===== src/rtl/mips_pkg.sv =====
// Shared MIPS-subset definitions: opcodes, ALU/mux encodings and the multi-cycle
// control state encoding. The single-cycle decoder imports the same package.
package mips_pkg;

  localparam logic [5:0] OP_R    = 6'b000000;
  localparam logic [5:0] OP_ADDI = 6'b001000;
  localparam logic [5:0] OP_ANDI = 6'b001100;
  localparam logic [5:0] OP_ORI  = 6'b001101;
  localparam logic [5:0] OP_SLTI = 6'b001010;
  localparam logic [5:0] OP_LW   = 6'b100011;
  localparam logic [5:0] OP_SW   = 6'b101011;
  localparam logic [5:0] OP_BEQ  = 6'b000100;
  localparam logic [5:0] OP_BNE  = 6'b000101;
  localparam logic [5:0] OP_BGTZ = 6'b000111;
  localparam logic [5:0] OP_J    = 6'b000010;

  typedef enum logic [2:0] {
    ALU_ADD   = 3'b000,
    ALU_SUB   = 3'b001,
    ALU_FUNCT = 3'b010,
    ALU_AND   = 3'b100,
    ALU_OR    = 3'b101,
    ALU_GTZ   = 3'b110,
    ALU_SLT   = 3'b111
  } alu_op_t;

  typedef enum logic [1:0] {
    SRCB_RT      = 2'b00,
    SRCB_FOUR    = 2'b01,
    SRCB_IMM     = 2'b10,
    SRCB_IMM_SH2 = 2'b11
  } alu_src_b_t;

  typedef enum logic [1:0] {
    PCSRC_ALU    = 2'b00,
    PCSRC_ALUOUT = 2'b01,
    PCSRC_JUMP   = 2'b10
  } pc_source_t;

  // Encodings are visible on the debug port, so they are fixed, not tool-chosen.
  typedef enum logic [3:0] {
    S_FETCH  = 4'd0,
    S_DECODE = 4'd1,
    S_MEMADR = 4'd2,
    S_MEMRD  = 4'd3,
    S_MEMWB  = 4'd4,
    S_MEMWR  = 4'd5,
    S_EXEC_R = 4'd6,
    S_RWB    = 4'd7,
    S_EXEC_I = 4'd8,
    S_IWB    = 4'd9,
    S_BRANCH = 4'd10,
    S_JUMP   = 4'd11,
    S_FAULT  = 4'd15
  } state_t;

  typedef struct packed {
    logic       pc_write;
    logic       iord;
    logic       mem_read;
    logic       mem_write;
    logic       ir_write;
    logic       mem_to_reg;
    logic       reg_dst;
    logic       reg_write;
    logic       alu_src_a;
    alu_src_b_t alu_src_b;
    alu_op_t    alu_op;
    pc_source_t pc_source;
    logic       illegal;
    logic       fault;
  } ctrl_t;

  localparam ctrl_t CTRL_IDLE = '0;

  function automatic logic is_supported(input logic [5:0] op);
    return op inside {OP_R, OP_ADDI, OP_ANDI, OP_ORI, OP_SLTI, OP_LW, OP_SW,
                      OP_BEQ, OP_BNE, OP_BGTZ, OP_J};
  endfunction

  function automatic state_t decode_next(input logic [5:0] op);
    case (op)
      OP_R:                               return S_EXEC_R;
      OP_ADDI, OP_ANDI, OP_ORI, OP_SLTI:  return S_EXEC_I;
      OP_LW, OP_SW:                       return S_MEMADR;
      OP_BEQ, OP_BNE, OP_BGTZ:            return S_BRANCH;
      OP_J:                               return S_JUMP;
      default:                            return S_FETCH;
    endcase
  endfunction

  function automatic alu_op_t imm_alu_op(input logic [5:0] op);
    case (op)
      OP_ANDI: return ALU_AND;
      OP_ORI:  return ALU_OR;
      OP_SLTI: return ALU_SLT;
      default: return ALU_ADD;
    endcase
  endfunction

endpackage


===== src/rtl/mem_wait_timer.sv =====
// Counts cycles spent waiting on memory; flags the cycle whose wait would make
// the count reach TIMEOUT, so a late ready on that same cycle still wins.
module mem_wait_timer #(
  parameter int TIMEOUT = 16,
  parameter int CNT_W   = 8
) (
  input  logic clk,
  input  logic rst,
  input  logic clr,
  input  logic en,
  output logic expired
);

  localparam logic [CNT_W-1:0] LAST = CNT_W'(TIMEOUT - 1);

  logic [CNT_W-1:0] count;

  // NOTE: sequential state is updated with non-blocking assignments only, so
  // every flop samples the pre-edge values regardless of process ordering.
  always_ff @(posedge clk or posedge rst) begin
    if (rst) begin
      count <= '0;
    end else if (clr) begin
      count <= '0;
    end else if (en) begin
      count <= count + CNT_W'(1);
    end
  end

  assign expired = en && (count == LAST);

endmodule


===== src/rtl/multicycle_ctrl.sv =====
// Multi-cycle control sequencer for the MIPS-subset datapath: Moore state
// outputs plus Mealy gating on mem_ready and the branch condition flags.
module multicycle_ctrl
  import mips_pkg::*;
#(
  parameter int TIMEOUT = 16,
  parameter int CNT_W   = 8
) (
  input  logic       clk,
  input  logic       rst,
  input  logic [5:0] op,
  input  logic       zero,
  input  logic       positive,
  input  logic       mem_ready,
  output logic       pc_write,
  output logic       iord,
  output logic       mem_read,
  output logic       mem_write,
  output logic       ir_write,
  output logic       mem_to_reg,
  output logic       reg_dst,
  output logic       reg_write,
  output logic       alu_src_a,
  output logic [1:0] alu_src_b,
  output logic [2:0] alu_op,
  output logic [1:0] pc_source,
  output logic       illegal,
  output logic       fault,
  output logic [3:0] state
);

  state_t state_q;
  state_t state_d;
  ctrl_t  ctrl;
  ctrl_t  ctrl_out;
  logic   wait_en;
  logic   wait_clr;
  logic   timed_out;

  always_ff @(posedge clk or posedge rst) begin
    if (rst) begin
      state_q <= S_FETCH;
    end else begin
      state_q <= state_d;
    end
  end

  // Any state change clears the counter, which covers entry into each wait state.
  assign wait_en  = (state_q inside {S_FETCH, S_MEMRD, S_MEMWR}) && !mem_ready;
  assign wait_clr = (state_d != state_q);

  mem_wait_timer #(
    .TIMEOUT (TIMEOUT),
    .CNT_W   (CNT_W)
  ) u_mem_wait_timer (
    .clk     (clk),
    .rst     (rst),
    .clr     (wait_clr),
    .en      (wait_en),
    .expired (timed_out)
  );

  always_comb begin
    // NOTE: every variable gets a default before the case so that no path
    // leaves it unassigned, which would otherwise infer a latch.
    state_d = state_q;
    ctrl    = CTRL_IDLE;

    case (state_q)
      S_FETCH: begin
        ctrl.mem_read  = 1'b1;
        ctrl.alu_src_b = SRCB_FOUR;
        ctrl.ir_write  = mem_ready;
        ctrl.pc_write  = mem_ready;
        if (mem_ready) begin
          state_d = S_DECODE;
        end else if (timed_out) begin
          state_d = S_FAULT;
        end
      end

      S_DECODE: begin
        ctrl.alu_src_b = SRCB_IMM_SH2;
        ctrl.illegal   = !is_supported(op);
        state_d        = decode_next(op);
      end

      S_EXEC_R: begin
        ctrl.alu_src_a = 1'b1;
        ctrl.alu_src_b = SRCB_RT;
        ctrl.alu_op    = ALU_FUNCT;
        state_d        = S_RWB;
      end

      S_RWB: begin
        ctrl.reg_write = 1'b1;
        ctrl.reg_dst   = 1'b1;
        state_d        = S_FETCH;
      end

      S_EXEC_I: begin
        ctrl.alu_src_a = 1'b1;
        ctrl.alu_src_b = SRCB_IMM;
        ctrl.alu_op    = imm_alu_op(op);
        state_d        = S_IWB;
      end

      S_IWB: begin
        ctrl.reg_write = 1'b1;
        state_d        = S_FETCH;
      end

      S_MEMADR: begin
        ctrl.alu_src_a = 1'b1;
        ctrl.alu_src_b = SRCB_IMM;
        if (op == OP_LW) begin
          state_d = S_MEMRD;
        end else if (op == OP_SW) begin
          state_d = S_MEMWR;
        end else begin
          state_d = S_FETCH;
        end
      end

      S_MEMRD: begin
        ctrl.mem_read = 1'b1;
        ctrl.iord     = 1'b1;
        if (mem_ready) begin
          state_d = S_MEMWB;
        end else if (timed_out) begin
          state_d = S_FAULT;
        end
      end

      S_MEMWB: begin
        ctrl.reg_write  = 1'b1;
        ctrl.mem_to_reg = 1'b1;
        state_d         = S_FETCH;
      end

      S_MEMWR: begin
        ctrl.mem_write = 1'b1;
        ctrl.iord      = 1'b1;
        if (mem_ready) begin
          state_d = S_FETCH;
        end else if (timed_out) begin
          state_d = S_FAULT;
        end
      end

      S_BRANCH: begin
        ctrl.alu_src_a = 1'b1;
        ctrl.pc_source = PCSRC_ALUOUT;
        case (op)
          OP_BEQ: begin
            ctrl.alu_op   = ALU_SUB;
            ctrl.pc_write = zero;
          end
          OP_BNE: begin
            ctrl.alu_op   = ALU_SUB;
            ctrl.pc_write = !zero;
          end
          OP_BGTZ: begin
            ctrl.alu_op   = ALU_GTZ;
            ctrl.pc_write = positive;
          end
          default: ;
        endcase
        state_d = S_FETCH;
      end

      S_JUMP: begin
        ctrl.pc_write  = 1'b1;
        ctrl.pc_source = PCSRC_JUMP;
        state_d        = S_FETCH;
      end

      S_FAULT: begin
        ctrl.fault = 1'b1;
        state_d    = S_FAULT;
      end

      default: state_d = S_FETCH;
    endcase
  end

  // Reset forces FETCH, whose outputs request a read; gating here drops every
  // request the moment rst rises instead of at the next clock edge.
  assign ctrl_out = rst ? CTRL_IDLE : ctrl;

  assign pc_write   = ctrl_out.pc_write;
  assign iord       = ctrl_out.iord;
  assign mem_read   = ctrl_out.mem_read;
  assign mem_write  = ctrl_out.mem_write;
  assign ir_write   = ctrl_out.ir_write;
  assign mem_to_reg = ctrl_out.mem_to_reg;
  assign reg_dst    = ctrl_out.reg_dst;
  assign reg_write  = ctrl_out.reg_write;
  assign alu_src_a  = ctrl_out.alu_src_a;
  assign alu_src_b  = ctrl_out.alu_src_b;
  assign alu_op     = ctrl_out.alu_op;
  assign pc_source  = ctrl_out.pc_source;
  assign illegal    = ctrl_out.illegal;
  assign fault      = ctrl_out.fault;
  assign state      = state_q;

endmodule

===== config.mk =====
export PLATFORM = ihp-sg13g2
export DESIGN_NAME = multicycle_ctrl
export DESIGN_NICKNAME = d
export VERILOG_FILES = /design/src/rtl/mips_pkg.sv /design/src/rtl/mem_wait_timer.sv /design/src/rtl/multicycle_ctrl.sv
export SDC_FILE = /design/constraint.sdc
export NUM_CORES = 1
export LEC_CHECK = 0
export BUFFER_PORTS_ARGS = -buffer_cell sg13g2_buf_2
export CAP_MARGIN = 30
export CORE_ASPECT_RATIO = 0.8
export CORE_MARGIN = 24
export CORE_UTILIZATION = 41
export CTS_CLUSTER_DIAMETER = 80
export DETAILED_ROUTE_END_ITERATION = 8
export PLACE_DENSITY_LB_ADDON = 0.12
export SETUP_SLACK_MARGIN = 0.15
export SLEW_MARGIN = 20
export SYNTH_ARGS = -nofsm -noshare
export SYNTH_HDL_FRONTEND = slang
export SYNTH_SLANG_ARGS = --single-unit
export TNS_END_PERCENT = 1

===== constraint.sdc =====
create_clock -name clk -period 2.6 [get_ports clk]
set_clock_uncertainty 0.2 [all_clocks]
set_input_delay 0.52 -clock clk [delete_from_list [all_inputs] [get_ports clk]]
set_output_delay 0.52 -clock clk [all_outputs]
set_load 0.01 [all_outputs]

### Yosys cells after proc, flatten, opt, wreduce, memory -nomap -nowiden

Cells that the tools add are included.

* reductions and logical operators: 19
* $mul: 0
* divide/modulo/power cells: 0
* bitwise gates (word level): 0
* equality and inequality tests: 24
* add/sub/neg operators: 1
* shift-type cells: 0
* magnitude comparators: 0
* muxes and demuxes: 28

Operators by type and width (count)
* 4-bit one-hot mux with 8 select lines: 1
* 6-bit by 4-bit equality test with 1-bit output, second input constant: 4
* 4-bit equality test, second input constant: 5
* 4-bit 2-to-1 mux: 5
* 4-bit one-hot mux with 5 select lines: 1
* 6-bit by 3-bit equality test with 1-bit output, second input constant: 3
* 18-bit 2-to-1 mux: 1
* 3-bit one-hot mux with 3 select lines: 2
* 4-bit by 3-bit equality test with 1-bit output, second input constant: 4
* 8-bit 2-to-1 mux: 2
* 6-bit equality test, second input constant: 2
* 11-bit nonzero test: 1
* 1-bit 2-to-1 mux: 10
* 2-bit OR reduction: 5
* 8-bit by 1-bit adder with 8-bit output, second input constant: 1
* 4-bit by 2-bit equality test with 1-bit output, second input constant: 2
* 8-bit by 4-bit equality test with 1-bit output, second input constant: 1
* 4-bit OR reduction: 2
* 6-bit by 2-bit equality test with 1-bit output, second input constant: 1
* 6-bit zero test: 1
* 1-bit one-hot mux with 3 select lines: 2
* 2-bit one-hot mux with 3 select lines: 1
* 3-bit one-hot mux with 2 select lines: 1
* 3-bit OR reduction: 2
* 9 further kinds: 12

* bits in read-only memories: 0
* bits in latches: 0
* word-level logic and storage cells: 74
* memories kept: 0
* register bits: 12
* input port bits: 11
* memory bits (writable): 0
* output and inout port bits: 22

### Logic depth before layout (Yosys ltp)

Gate-level depths: netlist of run 1.

* depth in word-level cells: 9
* gate-level depth with buffers: 9
* depth with buffers taken out: 7

### Cells and area by module

A second synthesis of run 1 with hierarchy kept.

* cells, all modules: 189
* area, all modules: 2353.2 sq um

By module, submodules not included
* multicycle_ctrl: cells each 149, sequential area each 196.0 sq um, area each 1632.8 sq um, times used 1
* mem_wait_timer: cells each 40, sequential area each 391.9 sq um, area each 720.3 sq um, times used 1

### Worst setup path after synthesis of run 1

OpenSTA, ideal clock, no wires.

* path kind: in2out
* start: in op[4]
* end: out alu_op[0]
* buffers on the path: 0
* arrival: 1.271 ns
* cell stages on the path: 7
* data required time: 1.880 ns
* setup slack: 0.609 ns
* cells stage by stage: nor2_1 > nand3_1 > nor3_1 > and2_1 > a21oi_1 > o21ai_1 > and2_1

* word-level cells in the longest chain between the ends: 5
* elaborated cells on any way between the ends: 11
* those cells by class: 6 x eq/ne; 4 x mux; 1 x reduce/logical

Ends and longest elaborated chain
* start: declaration: RTL line multicycle_ctrl.sv:11 `input logic [5:0] op,`
* 6-bit by 3-bit equality test with 1-bit output: RTL line multicycle_ctrl.sv:154 `case (op)`
* 2-bit OR reduction (no source line)
* 3-bit one-hot mux with 2 select lines: RTL line multicycle_ctrl.sv:154
* 3-bit one-hot mux with 3 select lines *: RTL line multicycle_ctrl.sv:69 `case (state_q)`
* 18-bit 2-to-1 mux *: RTL line multicycle_ctrl.sv:189 `assign ctrl_out = rst ? CTRL_IDLE : ctrl;`
* end: declaration: RTL line multicycle_ctrl.sv:25 `output logic [2:0] alu_op,`

Mark *: on every way between the ends. The rest lies on a longest branch, timed or not.

### Worst setup path in the final report of run 1

Ends and elaborated chain as after synthesis.

==> results of run 1 <==
[layout make-up]
| class | count | share of cell area (%) |
|---|---|---|
| Clock buffer | 3 | 1.634 |
| Inverter | 10 | 2.042 |
| Multi-Input combinational cell | 164 | 59.02 |
| Sequential cell | 12 | 22.06 |
| Timing Repair Buffer | 48 | 15.25 |
[path summary, 6_finish.rpt]
path | depth (start not counted) | slack (ns) | to
max in group asynchronous | 3 | 1.40 | u_mem_wait_timer.count[1]$_DFFE_PP0P_
worst min-delay path | 2 | 0.09 | u_mem_wait_timer.count[3]$_DFFE_PP0P_
worst max register to register | 9 | 0.55 | u_mem_wait_timer.count[3]$_DFFE_PP0P_
worst min register to register | 2 | 0.09 | u_mem_wait_timer.count[3]$_DFFE_PP0P_
worst max-delay path | 9 | 0.30 | alu_op[0]
min in group asynchronous | 3 | 0.72 | state[2]$_DFF_PP0_
[sequential cells by signal, indices dropped and copies added, names as in the netlist]
| signal | count |
|---|---|
| state | 4 |
| u_mem_wait_timer.count | 8 |
[cell families (layout without fill, tap and decap cells)]
family                 after synthesis  after routing  share of synthesized area [%]
AO/OA/AOI/OAI                       41             41                          17.51
buffers and inverters               21             61                          7.675
AND/OR/NAND/NOR                    116            116                          45.35
flip-flops                          12             12                          25.12
XOR/XNOR                             7              7                          4.342
[stage by stage]
| step | setup WS [ns] | utilization (%) | hold slack, ns | std cells | cell area, µm² |
|---|---|---|---|---|---|
| CTS | 0.2955 | 49.38 | 0.09616 | 237 | 2665 |
| global placement | 0.3818 | 48.57 | 0.07668 | 234 | 2622 |
| detailed placement | 0.3021 | 48.57 | 0.08328 | 234 | 2622 |
| floorplan | 0.6092 | - | 0.06455 | 197 | 2341 |
| global route | 0.2031 | 49.38 | 0.1153 | 237 | 2665 |
| finish | 0.2953 | 49.38 | 0.09265 | 237 | 2665 |
[metal layers]
| layer | GRT usage, % | routed length, µm | part of all wire [%] | up-vias |
|---|---|---|---|---|
| Metal3 | 9.949 | 3052 | 52 | 38 |
| Metal2 | 11.39 | 2669 | 45 | 709 |
| Metal5 | 0 | 28 | 0.47 | - |
| Metal1 | - | - | - | 781 |
| Metal4 | 0 | 159 | 2.7 | 4 |
[cells in the final DEF, fill, tap and decap left out, types with 4 or more instances in the layout]
cell      count
dfrbpq_1     12
nor3_1       22
buf_2        32
inv_1        10
nand2_1      11
nand3_1      16
and2_1        9
o21ai_1      19
a22oi_1       8
buf_1        16
nand2b_1     12
nor2_1       23
xor2_1        4
a21oi_1       9
[power by group through the flow]
stage	sequential (mW)	combinational (mW)	clock (mW)
floorplan	0.299	0.188	0
global placement	0.306	0.252	0
detailed placement	0.306	0.253	0
CTS	0.303	0.253	0.0826
global route	0.305	0.290	0.0898
finish	0.302	0.256	0.0788
[worst max-delay path: cells and delay by family]
kind	cells	cell delay [ns]
buffers and inverters	2	0.18
and+or+nand+nor	5	0.74
AOI/OAI and AO/OA	2	0.16
==> results.py, run 1 <==
metrics = {
    "outcome": {
        "outcome": "complete, no violations",
    },
    "critical_path": {
        "path_cells": "buf_2, nor2_1, nand3_1, nor3_1, and2_1, a21oi_1, o21ai_1, and2_1, buf_2",
        "startpoint": "op[4]",
        "worstReg2RegStart": "state[0]$_DFF_PP0_",
        "cp-start-kind": "input pin",
        "cp_max_fo": 6,
        "worstPathRequired_ns": 1.88,
        "critPathKind": "input pin to output pin",
        "cp-end-kind": "output pin",
        "cpMaxStageDelayCell": "nor3_1",
        "cp_data_arrival_time_ns": 1.58,
        "cpPeakStageDelay_ns": 0.19,
    },
    "final_layout": {
        "nFillCells": 332,
        "syn_to_final_growth_pct": 13.88,
        "antenna_cells": 0,
        "nNetsFinal": 250,
        "ff_latch_area_um2": 587.9,
        "drive_gt1_share_pct": 17.30,
        "multi_input_area_um2": 1573,
    },
    "floorplan": {
        "chipHeight_um": 115.6,
        "nWellTaps": 0,
        "die_width_um": 132.5,
        "rows": 17,
        "core_um2": 5398,
        "ios": 33,
        "die-area_um2": 15310,
        "start_util_pct": 43.36,
    },
    "power": {
        "power.switching_mw": 0.2177,
        "pwr-share-comb_pct": 40.2,
        "power.density_nw_per_um2": 239.2,
        "max-vdd-ir-drop_v": 0.002573,
        "internal_power_mw": 0.4195,
        "leakagePower_nw": 180.3,
        "swShare_pct": 34.16,
        "p_seq_share_pct": 47.4,
        "finalPower_mw": 0.6374,
        "p_clk_share_pct": 12.4,
    },
    "clock_tree": {
        "clkSinkCount": 12,
        "root_buffer": "buf_4",
        "cts_buffer_depth": 2,
        "hold_buffers": 0,
        "clkLatencyLatePin_ns": 0.17,
        "cts_tree": "built",
        "numCtsBuffers": 3,
        "cts.clk_slew.worst_paths_ns": 0.04,
        "htreeDepth": 1,
        "postCtsSetupBuffers": 0,
        "cts_resized": 0,
    },
    "yosys": {
        "ys_warn_count": 1,
        "syn_area_um2": 2341,
        "yosysTopAreaCell": "dfrbpq_1",
        "yosys_most_used_dff": "dfrbpq_1",
        "synth_seq_cells": 12,
        "synth-seq-area-share_pct": 25.12,
        "synth_nets": 208,
        "yosys-top-cells-area": "dfrbpq_1 25%, nor3_1 8.5%, o21ai_1 7.4%, nor2_1 7.1%, nand3_1 6.2%",
        "synth_top_area_share_pct": 25.12,
        "synth_common_cells": "23 x nor2_1, 22 x nor3_1, 19 x o21ai_1, 16 x nand3_1",
        "syn_inst": 197,
        "synth_most_common_cell": "nor2_1",
        "synth.distinct_cells": 29,
        "avgSynthCellArea_um2": 11.88,
    },
    "timing": {
        "tightest_slew_ns": 0.2946,
        "hold_viol_final": 0,
        "fmax_mhz": 433.9,
        "min_period_ns": 2.305,
        "finalSetupViolCount": 0,
        "setup_tns_ns": 0,
        "drv_slew": 0,
        "slew_headroom_pct": 88.25,
        "fin_crit_sh_pct": 88.64,
        "rsz0062_at_grt": "false",
        "drv_fanout": 0,
    },
    "drt": {
        "num_vias": 1532,
        "viasPerCell": 6.464,
        "routed_wl_um": 5910,
        "post-route-drc-count": 0,
        "wl_per_cell_um": 24.94,
        "drt_pass1_iterations": 4,
        "drt_iter0_markers": 127,
        "drtAntennaViolNets": 0,
    },
    "global_route": {
        "antenna_found_initial": 0,
        "grt_pass1_vias": 1585,
        "grt_usage_pct": 5.310,
        "grt_pass1_wl_um": 9734,
        "grt_max_degree": 9,
        "grt_overflow": 0,
    },
    "flow_run": {
        "drv_cap": 0,
    },
    "min_path": {
        "min_path_type": "flop to flop",
        "holdCritStartpoint": "u_mem_wait_timer.count[3]$_DFFE_PP0P_",
    },
    "place": {
        "dp_hpwl_um": 5050,
        "gp_congestion": 0.5169,
        "port_buffers": 32,
    },
}
(Power assumes the default switching activity.)
==> run 2: changes to the inputs <==
--- a/config.mk
+++ b/config.mk
@@ -7,9 +7,8 @@
 export LEC_CHECK = 0
 export BUFFER_PORTS_ARGS = -buffer_cell sg13g2_buf_2
 export CAP_MARGIN = 30
-export CORE_ASPECT_RATIO = 0.8
 export CORE_MARGIN = 24
-export CORE_UTILIZATION = 41
+export CORE_UTILIZATION = 58
 export CTS_CLUSTER_DIAMETER = 80
 export DETAILED_ROUTE_END_ITERATION = 8
 export PLACE_DENSITY_LB_ADDON = 0.12
==> results.py, run 2 (synthesis results as in run 1) <==
metrics = {
    "outcome": {
        "outcome": "complete, no violations",
    },
    "place": {
        "post_dp_cell_area_um2": 2607,
        "dp_hpwl_um": 4715,
        "port_buffers": 32,
        "gp_congestion": 0.4940,
    },
    "floorplan": {
        "chipHeight_um": 111.5,
        "rows": 16,
        "start_util_pct": 61.08,
        "core_um2": 3832,
        "nWellTaps": 0,
        "die_width_um": 111.5,
        "ios": 33,
        "die-area_um2": 12440,
    },
    "power": {
        "p_seq_share_pct": 49.4,
        "max-vdd-ir-drop_v": 0.005544,
        "leakagePower_nw": 85.50,
        "pwr-share-comb_pct": 41.2,
        "swShare_pct": 34.69,
        "p_clk_share_pct": 9.4,
        "internal_power_mw": 0.3970,
        "power.density_nw_per_um2": 230.8,
        "power.switching_mw": 0.2109,
    },
    "timing": {
        "finalSetupViolCount": 0,
        "fin_crit_sh_pct": 88.07,
        "setup_tns_ns": 0,
        "fin_hold_ws_ns": 0.09381,
        "drv_fanout": 0,
        "fmax_mhz": 436.7,
        "slew_headroom_pct": 86.86,
        "min_period_ns": 2.290,
        "drv_slew": 0,
        "hold_viol_final": 0,
        "tightest_slew_ns": 0.3295,
        "rsz0062_at_grt": "false",
    },
    "critical_path": {
        "worstReg2RegStart": "state[1]$_DFF_PP0_",
        "rrSetupSlack_ns": 0.58,
        "r2r-end": "u_mem_wait_timer.count[4]$_DFFE_PP0P_",
        "r2r_cells": 7,
        "cp-start-kind": "input pin",
        "worstPathRequired_ns": 1.88,
        "cp_data_arrival_time_ns": 1.57,
        "cp_num_buf_inv": 2,
        "cp_max_fo": 6,
        "critPathTopFamily": "simple AND/OR/NAND/NOR gates",
        "cp-end-kind": "output pin",
        "critPathKind": "input pin to output pin",
        "path_cells": "buf_2, nor2_1, nand3_1, nor3_1, and2_1, a21oi_1, o21ai_1, and2_1, buf_2",
        "cpMaxStageDelayCell": "nor3_1",
        "cpPeakStageDelay_ns": 0.18,
    },
    "final_layout": {
        "ff_latch_area_um2": 587.9,
        "top_register": "u_mem_wait_timer.count",
        "finish.utilization_pct": 68.75,
        "antenna_cells": 0,
        "nNetsFinal": 248,
        "nFillCells": 210,
        "multi_input_area_um2": 1573,
        "design_area_um2": 2635,
        "syn_to_final_growth_pct": 12.56,
        "largest_reg_flops": 8,
        "mostFrequentLayoutCells": "35 x buf_2, 23 x nor2_1, 22 x nor3_1, 19 x o21ai_1, 16 x nand3_1",
        "drive_gt1_share_pct": 17.45,
        "final_common_cell": "buf_2",
    },
    "global_route": {
        "grt.metal2_usage_pct": 17.53,
        "grt_pass1_wl_um": 9324,
        "top_usage_layer": "Metal2",
        "grt_overflow": 0,
        "grt_usage_pct": 6.509,
        "grtUsagemetal3_pct": 9.345,
        "metal4_usage_pct": 0.1918,
        "antenna_found_initial": 0,
        "grt_pass1_vias": 1508,
        "grt_max_degree": 9,
    },
    "clock_tree": {
        "htreeDepth": 1,
        "cts.clk_slew.worst_paths_ns": 0.06,
        "root_buffer": "buf_2",
        "cts_tree": "built",
        "clkSinkCount": 12,
        "cts_buffer_depth": 2,
        "cts_resized": 0,
        "hold_buffers": 0,
        "postCtsSetupBuffers": 0,
        "clkLatencyLatePin_ns": 0.16,
        "numCtsBuffers": 3,
    },
    "drt": {
        "drtAntennaViolNets": 0,
        "wl_per_cell_um": 24.17,
        "post-route-drc-count": 0,
        "num_vias": 1544,
        "drt_pass1_iterations": 4,
        "drt_iter0_markers": 220,
        "viasPerCell": 6.570,
        "routed_wl_um": 5679,
    },
    "min_path": {
        "min_path_type": "flop to flop",
        "min_path_cells": 2,
        "whs_endpoint": "u_mem_wait_timer.count[3]$_DFFE_PP0P_",
        "holdCritStartpoint": "u_mem_wait_timer.count[3]$_DFFE_PP0P_",
    },
    "flow_run": {
        "drv_cap": 0,
    },
}
-- run 2: per-layer routing --
metal	part of all wire (%)	wire, µm	up-vias
Metal1	-	-	781
Metal2	51	2910	679
Metal4	6.6	373	0
Metal5	0	0	-
Metal3	42	2395	84
-- run 2: worst reg2reg max path, stage by stage (launching register included) --
cell	delay [ns]
dfrbpq_1	0.28
buf_1	0.23
buf_1	0.21
nand4_1	0.31
o21ai_1	0.16
a221oi_1	0.09
o21ai_1	0.31
nor3_1	0.12
-- run 2: how the worst max path moves through the flow --
stage,from,to,cells past startpoint
floorplan,op[4],alu_op[0],7
global placement,op[4],alu_op[0],9
detailed placement,op[4],alu_op[0],9
CTS,op[4],alu_op[0],9
global route,op[4],alu_op[0],9
finish,op[4],alu_op[0],9
-- run 2: cell type report --
type,count,area share (%)
repair buffers,46,14.88
flip-flops and latches,12,22.31
clock buffers,3,1.033
inverters,10,2.066
multi-input cells,164,59.71
-- run 2: power groups by stage --
stage	combinational (mW)	sequential, mW	clock, mW
floorplan	0.188	0.299	0
global placement	0.241	0.304	0
detailed placement	0.246	0.305	0
CTS	0.249	0.300	0.0584
global route	0.281	0.304	0.0643
finish	0.251	0.300	0.0571
-- run 2: per-stage QoR --
| step | instances | total power, mW | setup WS [ns] |
|---|---|---|---|
| after global routing | 235 | 0.6491 | 0.1830 |
| after floorplan | 197 | 0.4874 | 0.6092 |
| after global placement | 232 | 0.5459 | 0.4012 |
| final | 235 | 0.6080 | 0.3102 |
| after detailed placement | 232 | 0.5517 | 0.3300 |
| after CTS | 235 | 0.6078 | 0.3274 |
==> run 3: changes to the inputs <==
--- a/config.mk
+++ b/config.mk
@@ -7,8 +7,11 @@
 export LEC_CHECK = 0
 export BUFFER_PORTS_ARGS = -buffer_cell sg13g2_buf_2
 export CAP_MARGIN = 30
+export CELL_PAD_IN_SITES_DETAIL_PLACEMENT = 1
+export CELL_PAD_IN_SITES_GLOBAL_PLACEMENT = 2
+export CORE_ASPECT_RATIO = 0.8
 export CORE_MARGIN = 24
-export CORE_UTILIZATION = 58
+export CORE_UTILIZATION = 35
 export CTS_CLUSTER_DIAMETER = 80
 export DETAILED_ROUTE_END_ITERATION = 8
 export PLACE_DENSITY_LB_ADDON = 0.12
==> results.py, run 3 (synthesis results as in run 1) <==
metrics = {
    "floorplan": {
        "ios": 33,
        "die-area_um2": 16890,
        "die_width_um": 139.4,
        "start_util_pct": 37.72,
        "chipHeight_um": 121.1,
        "rows": 18,
        "core_um2": 6205,
        "nWellTaps": 0,
    },
    "power": {
        "power.density_nw_per_um2": 241.2,
        "leakagePower_nw": 207.0,
        "max-vdd-ir-drop_v": 0.001899,
    },
    "min_path": {
        "whs_endpoint": "u_mem_wait_timer.count[3]$_DFFE_PP0P_",
        "holdCritStartpoint": "u_mem_wait_timer.count[3]$_DFFE_PP0P_",
        "min_path_cells": 2,
        "min_path_type": "flop to flop",
    },
    "critical_path": {
        "path_cells": "buf_2, nor2_1, nand3_1, nor3_1, and2_1, a21oi_1, o21ai_1, and2_1, buf_2",
        "cp_num_buf_inv": 2,
        "cp_data_arrival_time_ns": 1.59,
        "r2r-end": "u_mem_wait_timer.count[3]$_DFFE_PP0P_",
        "critPathTopFamily": "simple AND/OR/NAND/NOR gates",
        "rrSetupSlack_ns": 0.61,
        "cp-end-kind": "output pin",
        "cpPeakStageDelay_ns": 0.19,
        "worstPathRequired_ns": 1.88,
        "cp-start-kind": "input pin",
        "worstReg2RegStart": "state[1]$_DFF_PP0_",
        "cpMaxStageDelayCell": "nor3_1",
        "r2r_cells": 9,
        "cp_max_fo": 6,
        "critPathKind": "input pin to output pin",
    },
    "clock_tree": {
        "clkSinkCount": 12,
        "htreeDepth": 1,
        "hold_buffers": 0,
        "clkLatencyLatePin_ns": 0.17,
        "cts_tree": "built",
        "cts_resized": 0,
        "numCtsBuffers": 3,
        "postCtsSetupBuffers": 0,
        "cts_buffer_depth": 2,
        "root_buffer": "buf_4",
        "cts.clk_slew.worst_paths_ns": 0.04,
    },
    "final_layout": {
        "syn_to_final_growth_pct": 13.26,
        "nNetsFinal": 248,
        "largest_reg_flops": 8,
        "fin_cells": 235,
        "multi_input_area_um2": 1573,
        "drive_gt1_share_pct": 17.45,
        "design_area_um2": 2651,
        "final_common_cell": "buf_2",
        "antenna_cells": 0,
        "nFillCells": 497,
        "mostFrequentLayoutCells": "32 x buf_2, 23 x nor2_1, 22 x nor3_1, 19 x o21ai_1, 16 x nand3_1",
        "ff_latch_area_um2": 587.9,
        "top_register": "u_mem_wait_timer.count",
    },
    "drt": {
        "viasPerCell": 6.540,
        "drt_iter0_markers": 43,
        "post-route-drc-count": 0,
        "drt_pass1_iterations": 4,
        "routed_wl_um": 6665,
        "drtAntennaViolNets": 0,
        "wl_per_cell_um": 28.36,
        "num_vias": 1537,
    },
    "timing": {
        "setup_tns_ns": 0,
        "slew_headroom_pct": 87.87,
        "drv_fanout": 0,
        "min_period_ns": 2.314,
        "finalSetupViolCount": 0,
        "drv_slew": 0,
        "rsz0062_at_grt": "false",
        "setup_ws_ns": 0.2860,
        "fin_crit_sh_pct": 89.00,
        "fmax_mhz": 432.2,
        "tightest_slew_ns": 0.3040,
        "fin_hold_ws_ns": 0.09682,
        "hold_viol_final": 0,
    },
    "global_route": {
        "grt_pass1_vias": 1700,
        "antenna_found_initial": 0,
        "grt_usage_pct": 5.409,
        "grt_max_degree": 9,
        "grt_pass1_wl_um": 10520,
        "grt_overflow": 0,
    },
    "outcome": {
        "outcome": "complete, no violations",
    },
    "place": {
        "pre_cts_slack_ns": 0.3193,
        "gp_congestion": 0.5219,
        "post_dp_cell_area_um2": 2607,
        "port_buffers": 32,
        "dp.cells": 232,
        "dp_hpwl_um": 5613,
    },
    "flow_run": {
        "drv_cap": 0,
    },
}
[run 3: changes by cell type in the layout (fill, tap and decap cells not counted)]
cell   delta
buf_4     +3
buf_2     -3
[run 3: stage by stage]
step / utilization (%) / power [mW]
2_1_floorplan: - / 0.4874
3_3_place_gp: 42.02 / 0.5585
3_5_place_dp: 42.02 / 0.5641
4_1_cts: 42.72 / 0.6436
5_1_grt: 42.72 / 0.6802
6_report: 42.72 / 0.6394
[run 3: routing by layer]
| metal | up-vias | global-route usage [%] | routed length (µm) |
|---|---|---|---|
| Metal1 | 777 | - | - |
| Metal2 | 727 | 11.40 | 2960 |
| Metal3 | 30 | 10.31 | 3578 |
| Metal4 | 3 | 0 | 119 |
| Metal5 | - | 0 | 7 |
[run 3: worst max path at each step]
stage | startpoint | end | slack [ns] | cells past startpoint
6_report | op[4] | alu_op[0] | 0.29 | 9
5_1_grt | state[2]$_DFF_PP0_ | alu_op[0] | 0.16 | 9
4_1_cts | op[4] | alu_op[0] | 0.31 | 9
3_5_place_dp | op[4] | alu_op[0] | 0.32 | 9
3_3_place_gp | op[4] | alu_op[0] | 0.35 | 9
2_1_floorplan | op[4] | alu_op[0] | 0.61 | 7
[run 3: area by class of cell]
type	instances	share of cell area, %
flip-flops and latches	12	22.18
multi-input cells	164	59.34
repair buffers	46	14.78
clock buffers	3	1.643
inverters	10	2.053
[run 3: tightest hold or removal path: stages, from the launching register on]
cell	delay [ns]
dfrbpq_1	0.18
a21oi_1	0.05
nor3_1	0.04
[run 3: report_power, final]
part           internal (mW)  total [mW]  switching (mW)
Sequential             0.284       0.303          0.0190
Combinational         0.0910       0.258           0.167
Clock                 0.0424      0.0784          0.0359
